==> config.mk <==
export PLATFORM = ihp-sg13g2
export DESIGN_NAME = byte_word_packer
export DESIGN_NICKNAME = d
export VERILOG_FILES = /design/src/rtl/byte_word_packer.sv
export SDC_FILE = /design/constraint.sdc
export NUM_CORES = 1
export LEC_CHECK = 0
export ABC_AREA = 1
export BUFFER_PORTS_ARGS = -buffer_cell sg13g2_buf_4
export CAP_MARGIN = 25
export CORE_MARGIN = 24
export CORE_UTILIZATION = 30
export CTS_CLUSTER_SIZE = 7
export DETAILED_ROUTE_END_ITERATION = 12
export GPL_TIMING_DRIVEN = 1
export HOLD_SLACK_MARGIN = 0.03
export PLACE_DENSITY = 0.58
export SYNTH_ARGS = -nofsm -noshare
export SYNTH_HDL_FRONTEND = slang
export SYNTH_SLANG_ARGS = --single-unit
==> constraint.sdc <==
create_clock -name clk -period 3.7 [get_ports clk]
set_input_delay 0.185 -clock clk [delete_from_list [all_inputs] [get_ports clk]]
set_output_delay 0.185 -clock clk [all_outputs]
set_load 0.005 [all_outputs]
==> src/rtl/byte_word_packer.sv <==
// Byte-to-word stream packer: gathers byte beats LSB-lane first into a LANES-wide
// word, with partial flush (in_last) and fill-remaining-lanes broadcast (in_bcast).
module byte_word_packer #(
  parameter int LANES  = 4,
  parameter int BYTE_W = 8
) (
  input  logic                      clk,
  input  logic                      rst_n,
  input  logic                      in_valid,
  output logic                      in_ready,
  input  logic [BYTE_W-1:0]         in_data,
  input  logic                      in_last,
  input  logic                      in_bcast,
  output logic                      out_valid,
  input  logic                      out_ready,
  output logic [LANES*BYTE_W-1:0]   out_data,
  output logic [LANES-1:0]          out_keep,
  output logic [15:0]               word_count
);

  localparam int CNT_W  = (LANES > 1) ? $clog2(LANES) : 1;
  localparam int WORD_W = LANES * BYTE_W;
  localparam logic [CNT_W-1:0] LAST_LANE = CNT_W'(LANES - 1);

  logic [CNT_W-1:0]  cnt_q, cnt_d;
  logic [WORD_W-1:0] acc_q, acc_d, acc_ins;
  logic              out_valid_q, out_valid_d;
  logic [WORD_W-1:0] out_data_q, out_data_d;
  logic [LANES-1:0]  out_keep_q, out_keep_d;
  logic [15:0]       word_count_q, word_count_d;
  logic              accept, xfer, complete;
  logic [WORD_W-1:0] word;
  logic [LANES-1:0]  keep;

  assign in_ready   = !out_valid_q || out_ready;
  assign out_valid  = out_valid_q;
  assign out_data   = out_data_q;
  assign out_keep   = out_keep_q;
  assign word_count = word_count_q;

  always_comb begin
    xfer     = out_valid_q && out_ready;
    accept   = in_valid && in_ready;
    complete = accept && (in_bcast || in_last || (cnt_q == LAST_LANE));

    // Lanes below cnt come from the accumulator, lane cnt is the new byte, and
    // lanes above are either zero or the broadcast byte.
    word    = '0;
    keep    = '0;
    acc_ins = acc_q;
    for (int i = 0; i < LANES; i++) begin
      if (i < int'(cnt_q)) begin
        word[i*BYTE_W +: BYTE_W] = acc_q[i*BYTE_W +: BYTE_W];
        keep[i] = 1'b1;
      end else if (i == int'(cnt_q)) begin
        word[i*BYTE_W +: BYTE_W]    = in_data;
        acc_ins[i*BYTE_W +: BYTE_W] = in_data;
        keep[i] = 1'b1;
      end else if (in_bcast) begin
        word[i*BYTE_W +: BYTE_W] = in_data;
        keep[i] = 1'b1;
      end
    end

    cnt_d = cnt_q;
    acc_d = acc_q;
    if (accept) begin
      if (complete) begin
        cnt_d = '0;
        acc_d = '0;
      end else begin
        cnt_d = cnt_q + CNT_W'(1);
        acc_d = acc_ins;
      end
    end

    out_valid_d = out_valid_q;
    out_data_d  = out_data_q;
    out_keep_d  = out_keep_q;
    if (complete) begin
      out_valid_d = 1'b1;
      out_data_d  = word;
      out_keep_d  = keep;
    end else if (xfer) begin
      out_valid_d = 1'b0;
    end

    word_count_d = xfer ? word_count_q + 16'd1 : word_count_q;
  end

  always_ff @(posedge clk or negedge rst_n) begin
    if (!rst_n) begin
      cnt_q        <= '0;
      acc_q        <= '0;
      out_valid_q  <= 1'b0;
      out_data_q   <= '0;
      out_keep_q   <= '0;
      word_count_q <= '0;
    end else begin
      cnt_q        <= cnt_d;
      acc_q        <= acc_d;
      out_valid_q  <= out_valid_d;
      out_data_q   <= out_data_d;
      out_keep_q   <= out_keep_d;
      word_count_q <= word_count_d;
    end
  end

endmodule
==> results of run 1 <==
[where the power goes]
group / internal [W] / switching [W]
combinational: 0.000237 / 0.000191
sequential: 0.00143 / 0.0000887
clock: 0.000646 / 0.000268
[state kept, by name (all words and copies together), names as in the netlist]
signal	cells
acc_q	24
word_count	16
out_data	32
cnt_q	2
out_valid	1
out_keep	4
[per-layer routing]
metal   wire length (um)  vias to the layer above  GRT usage (%)
Metal1                 -                     1297              -
Metal2              6260                     1108          10.93
Metal3              5536                       23          7.925
Metal4                87                        0              0
Metal5                 0                        -              0
[worst max-delay path: stages, from the launching register on]
cell,delay (ns)
dfrbpq_1,0.25
nand2_1,0.07
inv_1,0.05
nor2_1,0.06
inv_1,0.05
o21ai_1,0.19
buf_1,0.20
buf_1,0.18
buf_1,0.17
buf_1,0.17
buf_1,0.17
nand2_1,0.07
o21ai_1,0.04
[synthesized netlist by cell type, drive strengths merged]
library cell | count | area [sq um]
a21o | 1 | 12.70
a21oi | 8 | 72.58
a22oi | 17 | 184.4
buf | 12 | 87.09
dfrbpq | 79 | 3870
inv | 25 | 136.1
mux2 | 22 | 399.2
nand2 | 49 | 362.9
nand2b | 2 | 18.14
nand3 | 9 | 81.65
nand4 | 2 | 21.77
nor2 | 12 | 90.72
nor2b | 5 | 45.36
nor3 | 3 | 41.73
o21ai | 48 | 435.5
xnor2 | 7 | 101.6
xor2 | 3 | 43.55
[worst min path at each step]
| stage | start | end | slack (ns) | cells past startpoint |
|---|---|---|---|---|
| 2_1_floorplan | word_count[15]$_DFFE_PN0P_ | word_count[15]$_DFFE_PN0P_ | 0.27 | 1 |
| 3_3_place_gp | word_count[15]$_DFFE_PN0P_ | word_count[15]$_DFFE_PN0P_ | 0.27 | 1 |
| 3_5_place_dp | word_count[15]$_DFFE_PN0P_ | word_count[15]$_DFFE_PN0P_ | 0.28 | 1 |
| 4_1_cts | rst_n | acc_q[3]$_DFFE_PN0P_ | 0.08 | 1 |
| 5_1_grt | rst_n | out_data[27]$_DFFE_PN0P_ | 0.07 | 1 |
| 6_report | rst_n | acc_q[3]$_DFFE_PN0P_ | 0.08 | 1 |
[cells in the final DEF, fill, tap and decap left out, types with 2 or more instances in the layout]
master	n
nand2_1	47
nand4_1	2
dfrbpq_1	79
a22oi_1	17
nor3_2	2
xor2_1	3
nor2_1	11
a21oi_1	8
mux2_1	22
nor2b_1	5
buf_16	16
o21ai_1	48
nand2_2	2
buf_1	27
xnor2_1	7
buf_4	67
inv_1	26
nand3_1	9
nand2b_1	2
[through the flow]
| stage | power (W) | area [sq um] | setup WS, ns |
|---|---|---|---|
| after floorplan | 0.001697 | 6006 | 2.243 |
| after global placement | 0.001964 | 7087 | 1.940 |
| after detailed placement | 0.001970 | 7087 | 1.899 |
| after CTS | 0.002894 | 7842 | 1.930 |
| after global routing | 0.002982 | 7842 | 1.721 |
| final | 0.002862 | 7842 | 1.900 |
[final cells by class]
| class | instances | area share, % |
|---|---|---|
| repair buffers | 94 | 14.90 |
| multi-input cells | 188 | 24.39 |
| clock inverters | 1 | 0.06941 |
| clock buffers | 17 | 9.556 |
| flip-flops and latches | 79 | 49.35 |
| inverters | 25 | 1.735 |
[logic make-up after synthesis]
| logic type | share of synthesized area [%] |
|---|---|
| XOR/XNOR | 2.417 |
| flip-flops | 64.45 |
| AO/OA/AOI/OAI | 11.74 |
| AND/OR/NAND/NOR | 11.03 |
| multiplexers | 6.647 |
| buffers and inverters | 3.716 |
==> flow_metrics.tcl, run 1 <==
set metrics [dict create \
    status "complete, but fails checks" \
    violations "max-fanout violations" \
    holdWs_ns 0.08499 \
    seq_area_frac_synth_pct 64.45 \
    num_vias 2428 \
    grt_pass1_vias 2670 \
    grt_max_degree 17 \
    grt_overflow 0 \
    finalSetupTns_ns 0 \
    cts_resized 0 \
    max_cap_viol_count 0 \
    ant_nets 0 \
    track_usage_pct 4.638 \
    avgViaCountPerCell 6.010 \
    post-route-util_pct 40.84 \
    routed_wl_mm 11.88 \
    initialDrtViolationCount 93 \
    die_h_um 189.5 \
    dieWidth_um 189.5 \
    multi_input_area_sq_um 1912 \
    grt_setup_unrepaired "false" \
    post-place-cells 386 \
    syn-num-nets 318 \
    cts_root_buf "buf_8" \
    avgSynthCellArea_sq_um 19.76 \
    crit_required_ns 3.86 \
    worstReg2RegEnd "out_data[8]$_DFFE_PN0P_" \
    cts_setup_buffers 0 \
    numPortBuffers 67 \
    critical_path_peak_fanout 8 \
    relSlewSlack_pct 84.03 \
    cts.clk_slew.worst_paths_ns 0.03 \
    tightest_slew_ns 0.4004 \
    tap_cells 0 \
    drv_fanout 1 \
    n_fill_cell 1144 \
    power_per_cell_area_nw_per_um2 364.9 \
    fmax_mhz 555.6 \
    clk_latency_ns 0.29 \
    antenna_found_initial 0 \
    synth.ff_latch_count 79 \
    cp-start-kind "flip-flop" \
    numCtsBuffers 17 \
    start_util_pct 31.27 \
    fin_cells 404 \
    drcViolationCount 0 \
    hold_violations 0 \
    core_area_sq_um 19200 \
    syn-cell-area_sq_um 6006 \
    place.gp.congestion 0.5261 \
    leakage_nw 774.7 \
    htree_levels 4 \
    ff2ff_setup_slack_ns 1.90 \
    startpoint "cnt_q[1]$_DFFE_PN0P_" \
    crit_arrival_ns 1.96 \
    finClkSkew_ns 0.006765 \
    routedWlPerCell_um 29.41 \
    drt-pass1-iter-count 4 \
    synth_cells 304 \
    slew_viol_final 0 \
    clk_path_buf_depth 2 \
    ioPinCount 68 \
    r2r_start "cnt_q[1]$_DFFE_PN0P_" \
    dp_hpwl_mm 9.285 \
    fin_nets 419 \
    peakVddDrop_mv 4.426 \
    hold_class "input port to async pin" \
    crit_type "flip-flop to flip-flop" \
    drive_gt1_share_pct 22.03 \
    fin_crit_sh_pct 48.64 \
    clock_sinks 79 \
    seqCellArea_sq_um 3870 \
    die_area_sq_um 35910 \
    crit_path_end "out_data[8]$_DFFE_PN0P_" \
    synth_cell_types 20 \
    setup_violations 0 \
    cts_tree "done" \
    fin_crit_ns 1.800 \
    grt_pass1_wl_mm 18.32 \
    end_kind "flip-flop" \
    yosys_warnings 1 \
    rows 36 \
    syn2layout_area_growth_pct 30.57 \
    reg2reg_depth 12 \
    n_antenna_cell 0 \
    cts_hold_buf 0 \
]
(Power assumes the default switching activity.)
==> inputs of run 2 (changes only) <==
--- a/config.mk
+++ b/config.mk
@@ -5,7 +5,7 @@
 export SDC_FILE = /design/constraint.sdc
 export NUM_CORES = 1
 export LEC_CHECK = 0
-export ABC_AREA = 1
+export ABC_AREA = 0
 export BUFFER_PORTS_ARGS = -buffer_cell sg13g2_buf_4
 export CAP_MARGIN = 25
 export CORE_MARGIN = 24
@@ -14,7 +14,7 @@
 export DETAILED_ROUTE_END_ITERATION = 12
 export GPL_TIMING_DRIVEN = 1
 export HOLD_SLACK_MARGIN = 0.03
-export PLACE_DENSITY = 0.58
+export PLACE_DENSITY = 0.6
 export SYNTH_ARGS = -nofsm -noshare
 export SYNTH_HDL_FRONTEND = slang
 export SYNTH_SLANG_ARGS = --single-unit
==> constraint.sdc (replaced) <==
create_clock -name clk -period 1.51 [get_ports clk]
set_input_delay 0.0755 -clock clk [delete_from_list [all_inputs] [get_ports clk]]
set_output_delay 0.0755 -clock clk [all_outputs]
set_load 0.005 [all_outputs]
==> flow_metrics.tcl, run 2 <==
set metrics [dict create \
    yosys-mux-area-fraction_pct 9.081 \
    cts.clk_slew.worst_paths_ns 0.03 \
    dpl_cell_area_sq_um 7533 \
    synth_xor_area_share_pct 3.859 \
    yosys.area_share.simple_pct 13.93 \
    relSlewSlack_pct 81.96 \
    core_area_sq_um 20410 \
    ys.flop_type "dfrbpq_1" \
    syn-num-nets 334 \
    crit_buf_inv 3 \
    setup_violations 0 \
    clk_path_buf_depth 2 \
    cts_resized 0 \
    dieWidth_um 194.0 \
    critPathTopFamily "buffers and inverters" \
    grt_setup_unrepaired "false" \
    synth_area_leader_cell "dfrbpq_1" \
    crit_required_ns 1.68 \
    peakVddDrop_mv 9.091 \
    routedWlPerCell_um 29.88 \
    fmax_mhz 771.5 \
    finalSetupTns_ns 0 \
    tap_cells 0 \
    die_h_um 194.0 \
    slew_viol_final 0 \
    seq_area_frac_synth_pct 60.53 \
    use_metal3_pct 7.476 \
    end_kind "flip-flop" \
    synth_top_area_share_pct 60.53 \
    num_vias 2611 \
    cts_tree "done" \
    track_usage_pct 4.891 \
    cp_slowest_stage_delay_ns 0.29 \
    largest_reg_flops 32 \
    hold_violations 0 \
    rows 37 \
    grt_overflow 0 \
    finClkSkew_ns 0.01177 \
    hold_class "input port to flip-flop" \
    crit_arrival_ns 1.47 \
    dp_hpwl_mm 10.05 \
    busiest_layer "Metal2" \
    fin_crit_ns 1.296 \
    critPathMostFrequentCell "buf_1" \
    start_util_pct 31.33 \
    use_metal2_pct 12.67 \
    clk_latency_ns 0.30 \
    grt_max_degree 17 \
    drcViolationCount 0 \
    initialDrtViolationCount 76 \
    cts_hold_buf 10 \
    htree_levels 4 \
    grt_use_metal4_pct 0 \
    tightest_slew_ns 0.4523 \
    cp-start-kind "flip-flop" \
    stdcell_area_sq_um 8451 \
    antenna_found_initial 0 \
    cts_setup_buffers 0 \
    synth_cells 320 \
    cpMaxStageDelayCell "nand4_1" \
    violations "max-fanout violations" \
    grt_pass1_wl_mm 20.11 \
    die_area_sq_um 37630 \
    cts_root_buf "buf_8" \
    syn-cell-area_sq_um 6394 \
    synth_compound_area_share_pct 9.247 \
    n_antenna_cell 0 \
    clock_sinks 79 \
    drv_fanout 1 \
    routed_wl_mm 13.12 \
    syn2layout_area_growth_pct 32.18 \
    setup_ws_ns 0.2138 \
    numPortBuffers 67 \
    crit_type "flip-flop to flip-flop" \
    yosys_warnings 1 \
    status "complete, but fails checks" \
    synth_cell_types 24 \
    ioPinCount 68 \
    post-route-util_pct 41.41 \
    numCtsBuffers 17 \
    max_cap_viol_count 0 \
    synth_comb_area_leader "simple AND/OR/NAND/NOR gates" \
    drive_gt1_share_pct 20.27 \
    design_power_total_w 0.007238 \
    place.gp.congestion 0.4782 \
    final_common_cell "dfrbpq_1" \
    leakage_nw 812.1 \
    grt_pass1_vias 2812 \
    avgSynthCellArea_sq_um 19.98 \
    n_fill_cell 1230 \
    fin_nets 454 \
    yosysMostFrequentCell "dfrbpq_1" \
    power_per_cell_area_nw_per_um2 856.4 \
    drt-pass1-iter-count 4 \
    synth_area_leaders "dfrbpq_1 (61%), mux2_1 (9.1%), a21oi_1 (4.1%)" \
    crit_path_cell_trace "buf_1 > inv_1 > nand4_1 > buf_1 > mux2_1 > and2_1" \
    avgViaCountPerCell 5.948 \
    dpl_worst_slack_ns 0.2736 \
    fin_crit_sh_pct 85.84 \
    synth.ff_latch_count 79 \
    critical_path_peak_fanout 7 \
    synthTopCellsByCount "dfrbpq_1 (79), mux2_1 (32), a21oi_1 (29), and2_1 (25), nor2_1 (21)" \
    ant_nets 0 \
    mostFrequentLayoutCells "dfrbpq_1 (79), buf_4 (67), buf_1 (38)" \
]
==> run 2: changes by cell type in the layout (fill, tap and decap cells not counted), moves of 10 or more <==
cell / previous run / this run
mux2_1: 22 / 32
dlygate4sd3_1: 0 / 10
o21ai_1: 48 / 11
nor2_1: 11 / 21
nor2b_1: 5 / 17
and2_1: 0 / 25
a21oi_1: 8 / 29
buf_1: 27 / 38
nand2_1: 47 / 17
==> run 2: layout make-up <==
cell class	count	area (sq um)	share of cell area [%]
inverter	16	87.09	1.030
sequential	79	3870	45.79
multi-input combinational	209	2310	27.33
clock buffer	17	749.3	8.866
clock inverter	1	5.443	0.06441
timing repair buffer	117	1430	16.92
==> run 2: final timing paths <==
kind                                             from                    endpoint  slack [ns]  depth (start not counted)
setup / recovery                 cnt_q[1]$_DFFE_PN0P_        acc_q[8]$_DFFE_PN0P_        0.21                          6
hold / removal                               in_bcast     out_keep[2]$_DFFE_PN0P_        0.06                          3
hold reg to reg            word_count[15]$_DFFE_PN0P_  word_count[15]$_DFFE_PN0P_        0.28                          1
max in group asynchronous                       rst_n   word_count[7]$_DFFE_PN0P_        0.64                          4
setup reg to reg                 cnt_q[1]$_DFFE_PN0P_        acc_q[8]$_DFFE_PN0P_        0.21                          6
min in group asynchronous                       rst_n    out_data[21]$_DFFE_PN0P_        0.36                          2
==> run 2: kinds of logic (layout without fill, tap and decap cells) <==
| logic type | count (synthesis) | count (layout) |
|---|---|---|
| AO/OA/AOI/OAI | 59 | 59 |
| AND/OR/NAND/NOR | 101 | 101 |
| multiplexers | 32 | 32 |
| flip-flops | 79 | 79 |
| buffers and inverters | 32 | 151 |
| XOR/XNOR | 17 | 17 |
==> run 2: layer usage <==
metal | wire length (um) | share of wire [%]
Metal2 | 7430 | 57
Metal3 | 5607 | 43
Metal4 | 80 | 0.61
Metal5 | 0 | 0
==> run 2: per-stage QoR <==
step	hold slack, ns	cells
after CTS	0.03922	439
after floorplan	0.1725	320
after detailed placement	0.2775	411
after global placement	0.2753	411
final	0.06236	439
after global routing	0.06361	439
==> run 2: power by group <==
part,internal (W),switching [W],total (W)
combinational,0.000750,0.000525,0.00128
clock,0.00158,0.000657,0.00224
sequential,0.00349,0.000231,0.00372
==> run 2: worst min-delay path, delay by kind of cell <==
family                 cells  cell delay, ns
buffers and inverters      1            0.08
AO/OA/AOI/OAI              2            0.13
==> inputs of run 3 (changes only) <==
--- a/config.mk
+++ b/config.mk
@@ -14,7 +14,8 @@
 export DETAILED_ROUTE_END_ITERATION = 12
 export GPL_TIMING_DRIVEN = 1
 export HOLD_SLACK_MARGIN = 0.03
-export PLACE_DENSITY = 0.6
+export PLACE_DENSITY = 0.58
+export SKIP_LAST_GASP = 1
 export SYNTH_ARGS = -nofsm -noshare
 export SYNTH_HDL_FRONTEND = slang
 export SYNTH_SLANG_ARGS = --single-unit
==> constraint.sdc (replaced) <==
create_clock -name clk -period 1.5 [get_ports clk]
set_input_delay 0.075 -clock clk [delete_from_list [all_inputs] [get_ports clk]]
set_output_delay 0.075 -clock clk [all_outputs]
set_load 0.005 [all_outputs]
==> flow_metrics.tcl, run 3 (synthesis gave the netlist of run 2 again) <==
set metrics [dict create \
    core_area_sq_um 20410 \
    p_seq_share_pct 51.4 \
    comb_power_share_pct 17.6 \
    numPortBuffers 67 \
    syn2layout_area_growth_pct 31.90 \
    numCtsBuffers 17 \
    swShare_pct 19.47 \
    crit_type "input port to flip-flop" \
    crit_path_cell_trace "dlygate4sd3_1 > buf_4 > nand2b_1 > nand2_1 > nor2_1 > buf_1 > a21o_1" \
    clk_latency_ns 0.29 \
    leakage_nw 810.8 \
    fin_crit_ns 1.251 \
    slew_viol_final 0 \
    fin_nets 450 \
    cts_resized 0 \
    end_kind "flip-flop" \
    dpl_worst_slack_ns 0.2617 \
    final_common_cell "dfrbpq_1" \
    dieWidth_um 194.0 \
    track_usage_pct 4.920 \
    initialDrtViolationCount 170 \
    dp_hpwl_mm 10.00 \
    ant_nets 0 \
    cts_tree "done" \
    tap_cells 0 \
    hold_violations 0 \
    peakVddDrop_mv 8.098 \
    mostFrequentLayoutCells "dfrbpq_1 (79), buf_4 (68), mux2_1 (32)" \
    largest_reg_flops 32 \
    post-route-util_pct 41.32 \
    die_h_um 194.0 \
    violations "max-fanout violations" \
    critPathTopFamily "buffers and inverters" \
    rows 37 \
    die_area_sq_um 37630 \
    routedWlPerCell_um 30.22 \
    crit_arrival_ns 1.43 \
    finalSetupTns_ns 0 \
    cpMaxStageDelayCell "dlygate4sd3_1" \
    drive_gt1_share_pct 21.15 \
    setup_violations 0 \
    drcViolationCount 0 \
    clock_sinks 79 \
    cts.clk_slew.worst_paths_ns 0.03 \
    antenna_found_initial 0 \
    ioPinCount 68 \
    p_switching_w 0.001418 \
    tightest_slew_ns 0.4534 \
    clk_path_buf_depth 2 \
    crit_buf_inv 3 \
    cts_root_buf "buf_8" \
    max_cap_viol_count 0 \
    crit_required_ns 1.68 \
    grt_overflow 0 \
    grt_pass1_vias 2786 \
    hold_class "input port to flip-flop" \
    grt_pass1_wl_mm 20.02 \
    finClkSkew_ns 0.006057 \
    routed_wl_mm 13.15 \
    cp_slowest_stage_delay_ns 0.36 \
    place.gp.congestion 0.4952 \
    cp-start-kind "input port" \
    critical_path_peak_fanout 7 \
    htree_levels 4 \
    p_int_w 0.005863 \
    setup_ws_ns 0.2486 \
    avgViaCountPerCell 5.871 \
    drt-pass1-iter-count 4 \
    power_per_cell_area_nw_per_um2 863.4 \
    grt_setup_unrepaired "false" \
    relSlewSlack_pct 81.92 \
    n_antenna_cell 0 \
    drv_fanout 1 \
    fin_crit_sh_pct 83.43 \
    grt_max_degree 17 \
    clockPowerShare_pct 31.1 \
    fmax_mhz 799.1 \
    status "complete, but fails checks" \
    start_util_pct 31.33 \
    num_vias 2554 \
]
run 3: changes by cell type in the layout (fill, tap and decap cells not counted), sizes merged:
cell,delta
buf,-4
run 3: through the flow:
stage / instances / power, W / hold slack, ns / instance area [sq um]
floorplan: 320 / 0.004332 / 0.1720 / 6394
global placement: 407 / 0.005051 / 0.2733 / 7515
detailed placement: 407 / 0.005065 / 0.2767 / 7515
CTS: 435 / 0.007365 / 0.03385 / 8433
global route: 435 / 0.007591 / 0.05856 / 8433
finish: 435 / 0.007281 / 0.05315 / 8433
run 3: per-layer routing:
metal / vias to the layer above / wire (um) / GRT usage, %
Metal2: 1156 / 6905 / 11.90
Metal3: 15 / 6130 / 8.176
Metal4: 0 / 110 / 0
Metal1: 1383 / - / -
Metal5: - / 0 / 0
run 3: area by class of cell:
| cell class | instances | area (sq um) |
|---|---|---|
| clock buffers | 17 | 749.3 |
| clock inverters | 1 | 5.443 |
| fillers | 1242 | 11980 |
| inverters | 16 | 87.09 |
| multi-input cells | 209 | 2310 |
| flip-flops and latches | 79 | 3870 |
| repair buffers | 113 | 1412 |
run 3: path summary, 6_finish.rpt:
| path | from | endpoint | slack (ns) | cells past startpoint |
|---|---|---|---|---|
| min in group asynchronous | rst_n | out_data[25]$_DFFE_PN0P_ | 0.36 | 2 |
| worst max-delay path | out_ready | out_data[25]$_DFFE_PN0P_ | 0.25 | 7 |
| worst min register to register | word_count[15]$_DFFE_PN0P_ | word_count[15]$_DFFE_PN0P_ | 0.28 | 1 |
| max in group asynchronous | rst_n | word_count[15]$_DFFE_PN0P_ | 0.59 | 5 |
| worst min-delay path | in_bcast | out_keep[2]$_DFFE_PN0P_ | 0.05 | 3 |
| worst max register to register | cnt_q[0]$_DFFE_PN0P_ | out_data[23]$_DFFE_PN0P_ | 0.26 | 5 |
run 3: timing repair:
action,CTS,global route
hold endpoints to repair,13,0
setup buffers,0,0
hold buffers,10,0
run 3: worst reg2reg max path: stages, from the launching register on:
cell and delay (ns):
dfrbpq_1 0.24, a21oi_1 0.14, a221oi_1 0.22, buf_4 0.18
buf_1 0.16, mux2_1 0.19
run 3: power groups by stage:
stage                     clock [W]  sequential [W]  combinational, W
after floorplan                   0         0.00371          0.000627
after global placement            0         0.00376           0.00129
after detailed placement          0         0.00377           0.00129
after CTS                   0.00229         0.00375           0.00132
after global routing        0.00237         0.00379           0.00142
final                       0.00226         0.00374           0.00128
